## src/rtl/checksum_sched_pkg.sv

```systemverilog
// checksum_sched_pkg: shared state encoding, default widths and id-width helper for checksum_scheduler
package checksum_sched_pkg;
  localparam int NUM_REQ_D = 2;
  localparam int ADDR_W_D = 4;
  localparam int DATA_W_D = 32;
  typedef enum logic [1:0] {IDLE, ISSUE, DRAIN, RESP} state_t;
  function automatic int id_w(input int n);
    return n > 1 ? $clog2(n) : 1;
  endfunction
endpackage

```

## src/rtl/checksum_scheduler_rr_arbiter.sv

```systemverilog
// rr_arbiter: round-robin grant, first valid requester at or after ptr (circular)
module rr_arbiter
  import checksum_sched_pkg::*;
#(
  parameter int NUM_REQ = NUM_REQ_D,
  localparam int ID_W = id_w(NUM_REQ)
) (
  input  logic [NUM_REQ-1:0] valid,
  input  logic [ID_W-1:0]    ptr,
  output logic [ID_W-1:0]    grant,
  output logic               any
);
  logic [2*NUM_REQ-1:0] rot;
  logic [ID_W:0]        idx;
  // rotate the doubled request vector so bit 0 is ptr, pick the lowest set bit, unrotate
  always_comb begin
    rot = {valid, valid} >> ptr;
    idx = {1'b0, ptr};
    for (int i = NUM_REQ - 1; i >= 0; i--)
      if (rot[i]) idx = {1'b0, ptr} + (ID_W+1)'(i);
    grant = idx >= (ID_W+1)'(NUM_REQ) ? ID_W'(idx - (ID_W+1)'(NUM_REQ)) : idx[ID_W-1:0];
    any = |valid;
  end
endmodule

```

## src/rtl/checksum_scheduler.sv

```systemverilog
// checksum_scheduler: round-robin range-sum engine over a shared sync-read memory; CHECKSUM_SCHED_OVERFLOW_EN adds rsp_overflow
module checksum_scheduler
  import checksum_sched_pkg::*;
#(
  parameter int NUM_REQ = NUM_REQ_D,
  parameter int ADDR_W = ADDR_W_D,
  parameter int DATA_W = DATA_W_D,
  localparam int ID_W = id_w(NUM_REQ)
) (
  input  logic                        clock,
  input  logic                        reset_n,
  input  logic [NUM_REQ-1:0]          req_valid,
  output logic [NUM_REQ-1:0]          req_ready,
  input  logic [NUM_REQ*ADDR_W-1:0]   req_base,
  input  logic [NUM_REQ*(ADDR_W+1)-1:0] req_len,
  output logic                        mem_rd_en,
  output logic [ADDR_W-1:0]           mem_rd_addr,
  input  logic [DATA_W-1:0]           mem_rd_data,
  output logic                        rsp_valid,
  input  logic                        rsp_ready,
  output logic [ID_W-1:0]             rsp_id,
  output logic [DATA_W-1:0]           rsp_sum,
  output logic                        busy
`ifdef CHECKSUM_SCHED_OVERFLOW_EN
  , output logic                      rsp_overflow
`endif
);
  state_t            state, nxt;
  logic [ID_W-1:0]   rr_ptr, id, grant;
  logic              any, accept, rd_q;
  logic [ADDR_W-1:0] base;
  logic [ADDR_W:0]   len, cnt, glen;
  logic [DATA_W-1:0] sum, nsum;
`ifdef CHECKSUM_SCHED_OVERFLOW_EN
  logic              ovf, carry;
  assign {carry, nsum} = {1'b0, sum} + {1'b0, mem_rd_data};
  assign rsp_overflow = ovf;
`else
  assign nsum = sum + mem_rd_data;
`endif

  rr_arbiter #(.NUM_REQ(NUM_REQ)) u_arb (
    .valid(req_valid),
    .ptr  (rr_ptr),
    .grant(grant),
    .any  (any)
  );

  assign accept = (state == IDLE) && any;
  assign glen = req_len[grant*(ADDR_W+1) +: ADDR_W+1];

  // next-state and handshake/memory outputs
  always_comb begin
    nxt = state == IDLE  ? (accept ? (glen != '0 ? ISSUE : RESP) : IDLE) :
          state == ISSUE ? (cnt == len - (ADDR_W+1)'(1) ? DRAIN : ISSUE) :
          state == DRAIN ? RESP :
          (rsp_ready ? IDLE : RESP);
    req_ready = accept ? NUM_REQ'(1) << grant : '0;
    mem_rd_en = state == ISSUE;
    mem_rd_addr = mem_rd_en ? base + cnt[ADDR_W-1:0] : '0;
    rsp_valid = state == RESP;
    rsp_id = id;
    rsp_sum = sum;
    busy = state != IDLE;
  end

  // state, request latch and accumulator; data lands one cycle after each read
  always_ff @(posedge clock or negedge reset_n) begin
    if (!reset_n) begin
      state <= IDLE;
      rr_ptr <= '0;
      id <= '0;
      base <= '0;
      len <= '0;
      cnt <= '0;
      sum <= '0;
      rd_q <= 1'b0;
`ifdef CHECKSUM_SCHED_OVERFLOW_EN
      ovf <= 1'b0;
`endif
    end else begin
      state <= nxt;
      rd_q <= mem_rd_en;
      if (accept) begin
        base <= req_base[grant*ADDR_W +: ADDR_W];
        len <= glen;
        id <= grant;
        cnt <= '0;
        sum <= '0;
        rr_ptr <= grant == ID_W'(NUM_REQ - 1) ? '0 : grant + ID_W'(1);
`ifdef CHECKSUM_SCHED_OVERFLOW_EN
        ovf <= 1'b0;
`endif
      end else begin
        if (mem_rd_en) cnt <= cnt + (ADDR_W+1)'(1);
        if (rd_q) begin
          sum <= nsum;
`ifdef CHECKSUM_SCHED_OVERFLOW_EN
          ovf <= ovf | carry;
`endif
        end
      end
    end
  end
endmodule

```

## config.mk

```make
export PLATFORM = ihp-sg13g2
export DESIGN_NAME = checksum_scheduler
export DESIGN_NICKNAME = d
export VERILOG_FILES = /design/src/rtl/checksum_sched_pkg.sv /design/src/rtl/checksum_scheduler_rr_arbiter.sv /design/src/rtl/checksum_scheduler.sv
export SDC_FILE = /design/constraint.sdc
export NUM_CORES = 1
export LEC_CHECK = 0
export BUFFER_PORTS_ARGS = -buffer_cell sg13g2_buf_4
export CAP_MARGIN = 20
export CORE_MARGIN = 25
export CORE_UTILIZATION = 35
export DETAILED_ROUTE_END_ITERATION = 8
export PLACE_DENSITY = 0.64
export SYNTH_ARGS = -nofsm -noshare
export SYNTH_HDL_FRONTEND = slang
export SYNTH_SLANG_ARGS = --single-unit
```

## constraint.sdc

```tcl
create_clock -name clock -period 5.7 [get_ports clock]
set_input_delay 0.855 -clock clock [delete_from_list [all_inputs] [get_ports clock]]
set_output_delay 0.855 -clock clock [all_outputs]
set_load 0.02 [all_outputs]
```

## ihp-sg13g2_excerpts/config.mk

```make
# Some lines of ihp-sg13g2/config.mk
# A value set with ?= is a default, which the design's own settings replace.
export DONT_USE_CELLS += \
sg13g2_lgcp_1 \
sg13g2_sighold \
sg13g2_slgcp_1 \
sg13g2_dfrbp_2
export MIN_ROUTING_LAYER    ?= Metal2
export MAX_ROUTING_LAYER    ?= Metal5
```

## ihp-sg13g2_excerpts/tech.lef

```lef
# Some lines of ihp-sg13g2/lef/sg13g2_tech.lef
LAYER Metal2
  TYPE ROUTING ;
  DIRECTION VERTICAL ;
  PITCH 0.48 ;
  WIDTH 0.20 ;
END Metal2
LAYER Metal3
  TYPE ROUTING ;
  DIRECTION HORIZONTAL ;
  PITCH 0.42 ;
  WIDTH 0.20 ;
END Metal3
LAYER Metal4
  TYPE ROUTING ;
  DIRECTION VERTICAL ;
  PITCH 0.48 ;
  WIDTH 0.20 ;
END Metal4
LAYER Metal5
  TYPE ROUTING ;
  DIRECTION HORIZONTAL ;
  PITCH 0.42 ;
  WIDTH 0.20 ;
END Metal5
# Some lines of ihp-sg13g2/lef/sg13g2_stdcell.lef
SITE CoreSite
  CLASS CORE ;
  SIZE 0.48 BY 3.78 ;
END CoreSite
```

## ihp-sg13g2_excerpts/setRC.tcl

```tcl
# Some lines of ihp-sg13g2/setRC.tcl
# kohm/um and pF/um, for estimates until the routed wires are extracted.
set_layer_rc -layer Metal2 -resistance 2.53519E-03 -capacitance 1.69121E-04
set_layer_rc -layer Metal3 -resistance 1.54329E-03 -capacitance 1.82832E-04
set_layer_rc -layer Metal4 -resistance 6.31424E-04 -capacitance 1.66454E-04
set_layer_rc -layer Metal5 -resistance 6.84051E-04 -capacitance 8.57431E-05
set_wire_rc -signal -resistance 2.07259E-03 -capacitance 1.73072E-04
set_wire_rc -clock -resistance 2.48603E-03 -capacitance 1.44812E-04
```

## ihp-sg13g2_excerpts/cells.lib

```liberty
/* Excerpt of the cell library that the flow read, with its values unchanged. Cells: for some kinds
   of gate, the type with the most instances after synthesis of run 1. It also covers part of the
   worst setup path after synthesis of run 1. Some of that path's arcs have their delay table, in
   full. Where several tables fit an arc's edges, the slowest sets its delay; tables that set no
   delay on this path are left out. Further tables are examples, with their first few index points
   only. Everything else is left out. */
/* ihp-sg13g2/lib/sg13g2_stdcell_typ_1p20V_25C.lib */
library (sg13g2_stdcell_typ_1p20V_25C) {
  delay_model : table_lookup;
  capacitive_load_unit (1,pf);
  leakage_power_unit : "1pW";
  time_unit : "1ns";
  voltage_unit : "1V";
  nom_temperature : 25;
  nom_voltage : 1.2;
  operating_conditions (sg13g2_stdcell_typ_1p20V_25C) {
    process : 1;
    temperature : 25;
    voltage : 1.2;
  }
  power_lut_template (POWER_7x7ds1) {
    variable_1 : input_transition_time;
    variable_2 : total_output_net_capacitance;
  }
  lu_table_template (TIMING_DELAY_7x7ds1) {
    variable_1 : input_net_transition;
    variable_2 : total_output_net_capacitance;
  }
  power_lut_template (passive_POWER_7x1ds1) {
    variable_1 : input_transition_time;
  }
  cell (sg13g2_a221oi_1) {
    area : 14.5152;
    pin (Y) {
      direction : "output";
      function : "!((A1*A2)+(B1*B2)+C1)";
      max_capacitance : 0.3;
      timing () {
        related_pin : "A2";
        timing_sense : negative_unate;
        timing_type : combinational;
        when : "(A1 * !B1 * !B2 * !C1)";
        cell_fall (TIMING_DELAY_7x7ds1) {
          index_1 ("0.0186, 0.0966, 0.174, 0.3294, 0.6408, 1.263, 2.5074");
          index_2 ("0.001, 0.0234, 0.039, 0.0648, 0.108, 0.18, 0.3");
          values ( \
            "0.0552026, 0.155315, 0.220844, 0.327872, 0.505909, 0.801355, 1.29329", \
            "0.0883934, 0.192661, 0.25844, 0.365528, 0.543579, 0.839288, 1.33081", \
            "0.112074, 0.226075, 0.293782, 0.401708, 0.579876, 0.87565, 1.36818", \
            "0.147756, 0.282244, 0.356759, 0.470356, 0.651347, 0.947513, 1.43954", \
            "0.198737, 0.371859, 0.460826, 0.589753, 0.785599, 1.09101, 1.58485", \
            "0.266986, 0.505638, 0.619567, 0.780686, 1.01003, 1.34929, 1.86871", \
            "0.356952, 0.690319, 0.850505, 1.06355, 1.35743, 1.76887, 2.35952" \
          );
        }
      }
    }
    pin (A1) {
      direction : "input";
      capacitance : 0.00296655;
      rise_capacitance : 0.00294125;
      fall_capacitance : 0.00299185;
    }
    pin (A2) {
      direction : "input";
      capacitance : 0.00300247;
      rise_capacitance : 0.00305076;
      fall_capacitance : 0.00295419;
    }
    pin (B1) {
      direction : "input";
      capacitance : 0.00292453;
      rise_capacitance : 0.00291621;
      fall_capacitance : 0.00293285;
    }
    pin (B2) {
      direction : "input";
      capacitance : 0.00302059;
      rise_capacitance : 0.00308525;
      fall_capacitance : 0.00295594;
    }
    pin (C1) {
      direction : "input";
      capacitance : 0.0028559;
      rise_capacitance : 0.00293337;
      fall_capacitance : 0.00277843;
    }
  }
  cell (sg13g2_dfrbpq_1) {
    area : 48.9888;
    cell_leakage_power : 510.516;
    pin (Q) {
      direction : "output";
      function : "IQ";
      max_capacitance : 0.3;
    }
    pin (CLK) {
      direction : "input";
      capacitance : 0.00276968;
      rise_capacitance : 0.00296935;
      fall_capacitance : 0.00253673;
      internal_power () {
        rise_power (passive_POWER_7x1ds1) {
          index_1 ("0.0186, 0.0966, 0.174");
          values ( \
            "0.0110468, 0.0106605, 0.0106869" \
          );
        }
      }
    }
    pin (D) {
      direction : "input";
      capacitance : 0.00141962;
      rise_capacitance : 0.00140953;
      fall_capacitance : 0.00142972;
    }
    pin (RESET_B) {
      direction : "input";
      capacitance : 0.00508666;
      rise_capacitance : 0.00509659;
      fall_capacitance : 0.00507838;
    }
    ff (IQ,IQN) {
      clear : "RESET_B'";
      clocked_on : "CLK";
      next_state : "D";
    }
  }
  cell (sg13g2_nand2_1) {
    area : 7.2576;
    cell_leakage_power : 81.2456;
    pin (Y) {
      direction : "output";
      function : "!(A*B)";
      max_capacitance : 0.3;
    }
    pin (A) {
      direction : "input";
      capacitance : 0.00288593;
      rise_capacitance : 0.00292764;
      fall_capacitance : 0.00284422;
    }
    pin (B) {
      direction : "input";
      capacitance : 0.00297812;
      rise_capacitance : 0.00309603;
      fall_capacitance : 0.0028602;
    }
  }
  cell (sg13g2_nor2_1) {
    area : 7.2576;
    cell_leakage_power : 82.9235;
    pin (Y) {
      direction : "output";
      function : "!(A+B)";
      max_capacitance : 0.3;
      internal_power () {
        related_pin : "B";
        rise_power (POWER_7x7ds1) {
          index_1 ("0.0186, 0.0966, 0.174");
          index_2 ("0.001, 0.0234, 0.039");
          values ( \
            "0.00214703, 0.00254861, 0.00255102", \
            "0.00206685, 0.00230515, 0.00233929", \
            "0.00221496, 0.00228389, 0.00230219" \
          );
        }
      }
    }
    pin (A) {
      direction : "input";
      capacitance : 0.00304068;
      rise_capacitance : 0.00301218;
      fall_capacitance : 0.00306918;
    }
    pin (B) {
      direction : "input";
      capacitance : 0.00291906;
      rise_capacitance : 0.00299277;
      fall_capacitance : 0.00284534;
    }
  }
  cell (sg13g2_o21ai_1) {
    area : 9.072;
    cell_leakage_power : 126.64;
    pin (Y) {
      direction : "output";
      function : "!((A1+A2)*B1)";
      max_capacitance : 0.3;
    }
    pin (A1) {
      direction : "input";
      capacitance : 0.00337155;
      rise_capacitance : 0.00346418;
      fall_capacitance : 0.00327892;
    }
    pin (A2) {
      direction : "input";
      capacitance : 0.0033406;
      rise_capacitance : 0.00352754;
      fall_capacitance : 0.00315366;
    }
    pin (B1) {
      direction : "input";
      capacitance : 0.00320963;
      rise_capacitance : 0.00329962;
      fall_capacitance : 0.00311964;
    }
  }
  cell (sg13g2_xnor2_1) {
    area : 14.5152;
    cell_leakage_power : 194.767;
    pin (Y) {
      direction : "output";
      function : "!(A^B)";
      max_capacitance : 0.3;
      timing () {
        related_pin : "A";
        timing_sense : positive_unate;
        timing_type : combinational;
        when : "B";
        cell_fall (TIMING_DELAY_7x7ds1) {
          index_1 ("0.0186, 0.0966, 0.174, 0.3294, 0.6408, 1.263, 2.5074");
          index_2 ("0.001, 0.0234, 0.039, 0.0648, 0.108, 0.18, 0.3");
          values ( \
            "0.071193, 0.16795, 0.232227, 0.338121, 0.51493, 0.809684, 1.30039", \
            "0.106734, 0.203694, 0.26812, 0.374088, 0.551458, 0.84564, 1.33683", \
            "0.130174, 0.227612, 0.291968, 0.397946, 0.575111, 0.869976, 1.36067", \
            "0.163839, 0.262362, 0.326809, 0.43271, 0.609731, 0.904456, 1.39557", \
            "0.210486, 0.31224, 0.376005, 0.482153, 0.658833, 0.953468, 1.44452", \
            "0.269102, 0.378545, 0.442499, 0.54727, 0.723865, 1.01858, 1.50942", \
            "0.341313, 0.465667, 0.529794, 0.635591, 0.811128, 1.10565, 1.59615" \
          );
        }
      }
    }
    pin (A) {
      direction : "input";
      capacitance : 0.00562179;
      rise_capacitance : 0.00565498;
      fall_capacitance : 0.0055886;
    }
    pin (B) {
      direction : "input";
      capacitance : 0.00508831;
      rise_capacitance : 0.00510961;
      fall_capacitance : 0.00506701;
    }
  }
}
```

[The excerpt's cells in the synthesized netlist of run 1]
Instances and area
  nor2_1: count 83, area 602.4 um^2
  nand2_1: count 70, area 508.0 um^2
  dfrbpq_1: count 51, area 2498.4 um^2
  o21ai_1: count 50, area 453.6 um^2
  xnor2_1: count 39, area 566.1 um^2
  a221oi_1: count 12, area 174.2 um^2
  other types (25): count 279, area 2801.1 um^2
  total: count 584, area 7603.8 um^2

[Worst setup path after synthesis of run 1, arc by arc]
Ideal clock, no wire load.
Launch
  path type: in2reg
  input arrival: 0.8550 ns
Arc by arc
  xnor2_1: arc A->Y, edge in and out fall->fall, input slew 0.0000 ns, fanout 1, output load 0.0026 pF, arc delay 0.0695 ns
  or4_1: arc A->X, edge in and out fall->fall, input slew 0.0439 ns, fanout 2, output load 0.0088 pF, arc delay 0.2251 ns
  nor4_2: arc B->Y, edge in and out fall->rise, input slew 0.0606 ns, fanout 2, output load 0.0062 pF, arc delay 0.1513 ns
  a221oi_1: arc A2->Y, edge in and out rise->fall, input slew 0.1189 ns, fanout 1, output load 0.0026 pF, arc delay 0.1028 ns
  buf_2: arc A->X, edge in and out fall->fall, input slew 0.0733 ns, fanout 5, output load 0.0175 pF, arc delay 0.1090 ns
  o21ai_1: arc A1->Y, edge in and out fall->rise, input slew 0.0411 ns, fanout 4, output load 0.0145 pF, arc delay 0.1705 ns
  a221oi_1: arc B1->Y, edge in and out rise->fall, input slew 0.1780 ns, fanout 3, output load 0.0087 pF, arc delay 0.1407 ns
  a221oi_1: arc A2->Y, edge in and out fall->rise, input slew 0.1139 ns, fanout 2, output load 0.0052 pF, arc delay 0.1915 ns
  nand2b_2: arc A_N->Y, edge in and out rise->rise, input slew 0.1365 ns, fanout 4, output load 0.0122 pF, arc delay 0.1381 ns
  a221oi_1: arc A2->Y, edge in and out rise->fall, input slew 0.0466 ns, fanout 1, output load 0.0030 pF, arc delay 0.0763 ns
  nor4_1: arc A->Y, edge in and out fall->rise, input slew 0.0732 ns, fanout 1, output load 0.0052 pF, arc delay 0.1839 ns
  xor2_1: arc B->X, edge in and out rise->rise, input slew 0.1511 ns, fanout 1, output load 0.0030 pF, arc delay 0.1328 ns
  nor2_1: arc B->Y, edge in and out rise->fall, input slew 0.0636 ns, fanout 1, output load 0.0014 pF, arc delay 0.0355 ns
End of the path
  arrival: 2.5819 ns
  data required time: 5.5762 ns
  path slack: 2.9943 ns

==> results.py, run 1 <==
metrics = {
    "status": {
        "status": "completed",
    },
    "timing": {
        "drv_fanout": 0,
        "final.setup.tns_ps": 0,
        "max_freq_ghz": 0.3374,
        "slew_violations": 0,
        "period_minus_slack_ps": 2964,
        "fin_ws_ps": 2736,
        "rsz0062_at_grt": "no",
        "relSlewSlack": 0.8427,
        "tightest_slew_ps": 394.3,
        "finalHoldViolCount": 0,
        "setup_violations": 0,
        "fin_crit_sh": 0.5199,
        "skew_ps": 1.863,
    },
    "floorplanning": {
        "start_util": 0.3604,
        "fp-row-count": 38,
        "die_w_um": 197.4,
        "die_area_sq_um": 38960,
        "die_h_um": 197.4,
        "taps": 0,
        "io_pins": 97,
        "core_sq_um": 21100,
    },
    "synthesis": {
        "syn_avg_cell_area_sq_um": 13.02,
        "syn_area_sq_um": 7604,
        "synthMuxAreaShare": 0.004772,
        "synth_most_common_cell": "nor2_1",
        "synth_comb_area_leader": "simple AND/OR/NAND/NOR gates",
        "ys_seq_elements": 51,
        "synth_ff_type": "dfrbpq_1",
        "synth_top_cell_area_share": 0.3286,
        "yosys.area_share.simple": 0.2978,
        "ys_types": 31,
        "ys_seq_area_frac": 0.3286,
        "yosys_warnings": 1,
        "ys_top_cells_by_count": "nor2_1, nand2_1, dfrbpq_1",
        "syn_inst": 584,
        "syn-num-nets": 639,
        "yosys.area.top_type": "dfrbpq_1",
        "synth_xor_xnor_area_share": 0.1394,
        "ys_top_cells_by_area": "dfrbpq_1, nor2_1, xnor2_1",
        "synth-compound-area-share": 0.1682,
    },
    "clock_network": {
        "clk_latency_ps": 180,
        "clk_pin_slew_ps": 30,
        "clk_path_buf_depth": 2,
        "clock-sinks": 51,
        "cts_tree": "done",
        "clockRootBuffer": "buf_8",
        "cts_resized": 0,
        "cts_htree_levels": 3,
        "hold_buffers": 0,
        "numCtsBuffers": 9,
        "postCtsSetupRepairBufs": 0,
    },
    "layout": {
        "drive_gt1_frac": 0.1584,
        "fin_nets": 734,
        "syn2layout_area_growth_pct": 20.00,
        "fin_area_sq_um": 9125,
        "antennaDiodeCount": 0,
    },
    "worst_setup_path": {
        "critical_path_buf_inv_count": 1,
        "critPathKind": "in2reg",
        "r2r_setup_slack_ps": 3210,
        "critPathMostFrequentCell": "o21ai_1",
        "crit_chain": "buf_4, a21o_1, a221oi_1, nand2_2, a221oi_1, o21ai_1, o21ai_1, a21oi_1, o21ai_1, o21ai_1, nor4_1, xor2_1, nor2_1",
        "cp.arrival_ps": 3020,
        "r2r-start": "rsp_sum[2]",
        "r2r_cells": 12,
        "critical_path.endpoint_type": "flop",
        "start_kind": "input port",
        "path_delay_family": "compound AO/OA/AOI/OAI gates",
        "cp.required_ps": 5760,
        "crit_fanout": 5,
        "worst_path_largest_cell_delay_ps": 350,
        "r2r_end": "rsp_sum[24]",
        "slowest_stage": "a221oi_1",
    },
    "pwr": {
        "p_int_mw": 1.415,
        "ir_drop_v": 0.001766,
        "power_density_nw_per_um2": 248.6,
        "switching_power_uw": 852.5,
        "comb_power_share": 0.507,
        "p_clk_frac": 0.093,
        "fin_total_pwr_mw": 2.268,
        "pwr-share-seq": 0.400,
        "switching_share": 0.3758,
        "power.leakage_nw": 799.5,
    },
    "global_route": {
        "grt_max_degree": 9,
        "antenna_found_initial": 0,
        "use_metal3": 0.09411,
        "grt.overflow.total": 0,
        "grt_pass1_wl_um": 27100,
        "gr-usage-metal4": 0,
        "grt_busiest_layer": "Metal2",
        "grt_pass1_vias": 4146,
        "grt_util_metal2": 0.1510,
        "grtUsageTotal": 0.05976,
    },
    "place": {
        "place_congestion": 0.5425,
        "place_ws_ps": 2550,
        "portBuffers": 96,
        "post-dp-hpwl_um": 14190,
        "placed_area_sq_um": 8885,
    },
    "route": {
        "dr_wl_metal4_um": 258,
        "first_iter_violations": 220,
        "routed_via_density": 5.965,
        "drc_errors": 0,
        "postRouteAntennaNets": 0,
        "first_pass_iters": 5,
        "wirelength_um": 17080,
        "wl_metal2_um": 9049,
        "routedWlPerCell_um": 25.04,
        "wl_metal3_um": 7771,
        "vias": 4068,
    },
    "job": {
        "max_cap_violations": 0,
    },
    "min_path": {
        "min_path_cells": 2,
        "hp-start": "len[4]",
        "hold_end": "len[4]",
        "hold_class": "reg2reg",
    },
}
## metal layers
metal / up-vias / share of wire
Metal5: - / 0
Metal4: 0 / 0.015
Metal3: 53 / 0.46
Metal1: 2189 / -
Metal2: 1826 / 0.53
## final cells by class
type	instances	area, sq um
clock buffer	9	212.3
clock inverter	5	27.22
fill	1321	11970
inverter	25	136.1
multi-input combinational	466	4639
sequential	51	2498
timing repair buffer	126	1611
## how the worst max path moves through the flow
stage	start	to	slack, ps	depth (start not counted)
floorplan	mem_rd_data[10]	rsp_sum[30]	2990	13
global placement	mem_rd_data[2]	rsp_sum[31]	2620	13
detailed placement	mem_rd_data[2]	rsp_sum[31]	2550	13
CTS	mem_rd_data[2]	rsp_sum[31]	2740	13
global route	mem_rd_data[2]	rsp_sum[31]	2490	13
finish	mem_rd_data[2]	rsp_sum[24]	2740	13
## power by group through the flow
stage          combinational [mW]  sequential, mW  clock [mW]
3_5_place_dp                 1.16           0.912           0
3_3_place_gp                 1.13           0.907           0
5_1_grt                      1.28           0.932       0.230
4_1_cts                      1.16           0.909       0.217
2_1_floorplan               0.789           0.892           0
6_report                     1.15           0.908       0.211
## flip-flops by register name (all words and copies together), names as in the netlist
register / count
rsp_sum: 32
state: 2
rsp_id: 1
len: 5
rr_ptr: 1
cnt: 5
base: 4
rd_q: 1
## kinds of logic (layout without fill, tap and decap cells)
logic type      Yosys count  count (layout)
simple gates            266             266
compound gates          125             125
xor+xnor                 73              73
buf+inv                  67             165
flops                    51              51
mux                       2               2
## worst min-delay path: stages (launching register included)
cell and delay, ps:
dfrbpq_1 180, inv_1 40, a21oi_1 50
## through the flow
stage,util,std cells,hold WS (ps)
finish,0.4325,682,298.2
global placement,0.4211,668,283.1
CTS,0.4325,682,299.5
global route,0.4325,682,331.5
floorplan,-,584,273.7
detailed placement,0.4211,668,290.3
## cell usage in the layout (no fill, tap or decap)
cell	netlist	final
buf_4	0	96
nor2_1	83	83
nand2_1	70	70
dfrbpq_1	51	51
o21ai_1	50	50
xnor2_1	39	39
a21oi_1	36	36
xor2_1	34	34
inv_1	25	30
buf_1	36	30
nand3_1	26	26
and2_1	19	19
a21o_1	17	17
nor3_1	13	13
a221oi_1	12	12
a22oi_1	10	10
buf_8	1	9
or2_1	8	8
nor4_1	8	8
nand2b_1	7	7
and3_1	7	7
nand3b_1	6	6
or3_1	5	5
nand4_1	4	4
nor2b_1	3	3
mux2_1	2	2
or4_1	2	2
and4_1	2	2
nand2_2	1	1
nor4_2	1	1
nand2b_2	1	1
No activity file was read; power rests on OpenSTA's default activity.
==> run 2: changes to the inputs <==
PLACE_DENSITY = 0.66   (was 0.64)
clock period = 2.66 ns   (was 5.7 ns; I/O delays follow)
==> run 2 against run 1 <==
Net effect: clock-buffer cell count unchanged; sequential power is 110% higher; non-clock buffer count rose by 1; die area unchanged; combinational power rose by 120%; sequential share of layout area barely moved; register-to-register slack lost 2800 ps; critical path type unchanged; via count rose by 2.1%; utilization up 0.052 points; flip-flop and latch count stayed put; final area rose by 0.12%; hold slack hardly changed.
==> results.py, run 2 (same netlist as run 1, synthesis figures left out) <==
metrics = {
    "status": {
        "status": "completed",
    },
    "timing": {
        "max_freq_ghz": 0.4313,
        "skew_ps": 4.751,
        "fin_crit_sh": 0.8716,
        "period_minus_slack_ps": 2319,
        "drv_fanout": 0,
        "setup_violations": 0,
        "tightest_slew_ps": 383.8,
        "relSlewSlack": 0.8469,
        "rsz0062_at_grt": "no",
        "finalHoldViolCount": 0,
        "slew_violations": 0,
        "hold_slack_ps": 298.3,
        "final.setup.tns_ps": 0,
    },
    "route": {
        "wirelength_um": 17540,
        "routed_via_density": 6.083,
        "wl_metal2_um": 9536,
        "routedWlPerCell_um": 25.69,
        "first_iter_violations": 280,
        "dr_wl_metal4_um": 313,
        "highest_layer": "Metal4",
        "vias": 4155,
        "postRouteAntennaNets": 0,
        "drc_errors": 0,
        "wl_metal3_um": 7693,
        "first_pass_iters": 4,
    },
    "worst_setup_path": {
        "worst_path_largest_cell_delay_ps": 250,
        "start_kind": "input port",
        "setup.worst_path.start": "mem_rd_data[10]",
        "slowest_stage": "or4_1",
        "r2r_end": "rsp_sum[30]",
        "crit_chain": "buf_4, xnor2_1, or4_1, nor4_2, a22oi_1, a221oi_1, o21ai_1, a221oi_1, nand2b_2, a221oi_1, nor4_1, xor2_1, nor2_1",
        "crit_fanout": 5,
        "critical_path.endpoint_type": "flop",
        "cp.required_ps": 2720,
        "endpoint": "rsp_sum[30]",
        "critPathMostFrequentCell": "a221oi_1",
        "r2r_setup_slack_ps": 370,
        "critPathKind": "in2reg",
        "r2r-start": "rsp_sum[10]",
        "r2r_cells": 12,
        "cp.arrival_ps": 2380,
    },
    "global_route": {
        "grt_max_degree": 9,
        "grt_pass1_vias": 4180,
        "antenna_found_initial": 0,
        "grtUsageTotal": 0.06126,
        "grt.overflow.total": 0,
        "grt_pass1_wl_um": 28080,
    },
    "layout": {
        "multiInputGateArea_sq_um": 4639,
        "syn2layout_area_growth_pct": 20.14,
        "antennaDiodeCount": 0,
        "fill_cells": 1321,
        "ff_latch_area_sq_um": 2498,
        "fin_util": 0.4330,
        "fin_nets": 735,
        "drive_gt1_frac": 0.1611,
        "mostFrequentLayoutCells": "buf_4, nor2_1, nand2_1, dfrbpq_1, o21ai_1",
        "largest_reg_flops": 32,
        "layout_commonest_cell": "buf_4",
        "fin_area_sq_um": 9136,
    },
    "pwr": {
        "power.leakage_nw": 796.2,
        "fin_total_pwr_mw": 4.887,
        "ir_drop_v": 0.01278,
        "power_density_nw_per_um2": 535.0,
    },
    "clock_network": {
        "clk_latency_ps": 180,
        "cts_resized": 0,
        "clk_pin_slew_ps": 30,
        "hold_buffers": 0,
        "cts_tree": "done",
        "clock-sinks": 51,
        "postCtsSetupRepairBufs": 0,
        "cts_htree_levels": 3,
        "clockRootBuffer": "buf_8",
        "clk_path_buf_depth": 2,
        "numCtsBuffers": 9,
    },
    "place": {
        "post-dp-hpwl_um": 14540,
        "placed_area_sq_um": 8896,
        "place_congestion": 0.5267,
        "portBuffers": 96,
    },
    "floorplanning": {
        "fp-row-count": 38,
        "taps": 0,
        "start_util": 0.3604,
        "core_sq_um": 21100,
        "die_w_um": 197.4,
        "die_h_um": 197.4,
        "die_area_sq_um": 38960,
        "io_pins": 97,
    },
    "min_path": {
        "hold_class": "reg2reg",
    },
    "job": {
        "max_cap_violations": 0,
    },
}
run 2: final cells by class:
class,instances,share of cell area
multi-input combinational,466,0.5078
clock inverter,5,0.002979
clock buffer,9,0.02324
sequential,51,0.2735
inverter,25,0.01490
timing repair buffer,127,0.1776
run 2: per-layer routing:
metal / vias up / track usage
Metal4: 0 / 0
Metal3: 70 / 0.09482
Metal5: - / 0
Metal2: 1891 / 0.1569
Metal1: 2194 / -
run 2: power breakdown:
part | switching [mW] | internal (mW)
Clock | 0.201 | 0.255
Combinational | 1.31 | 1.18
Sequential | 0.340 | 1.60
Total | 1.85 | 3.04
run 2: worst min-delay path by stage:
stage               endpoint  slack [ps]  cells after the start   start
floorplan             len[4]         270                      2  len[4]
global placement      rsp_id         290                      2  rsp_id
detailed placement    rsp_id         290                      2  rsp_id
CTS                   len[4]         300                      2  len[4]
global route          rsp_id         320                      2  rsp_id
finish                len[4]         300                      2  len[4]
run 2: stage by stage:
step | cells | setup WS (ps)
2_1_floorplan | 584 | 410.3
3_3_place_gp | 669 | 239.8
3_5_place_dp | 669 | 194.6
4_1_cts | 683 | 394.0
5_1_grt | 683 | 190.9
6_report | 683 | 341.5
run 2: critical path, delay by kind of cell:
kind / cells / cell delay [ps]
XOR/XNOR: 2 / 240
buffers and inverters: 1 / 70
AND/OR/NAND/NOR: 5 / 830
AO/OA/AOI/OAI: 5 / 830
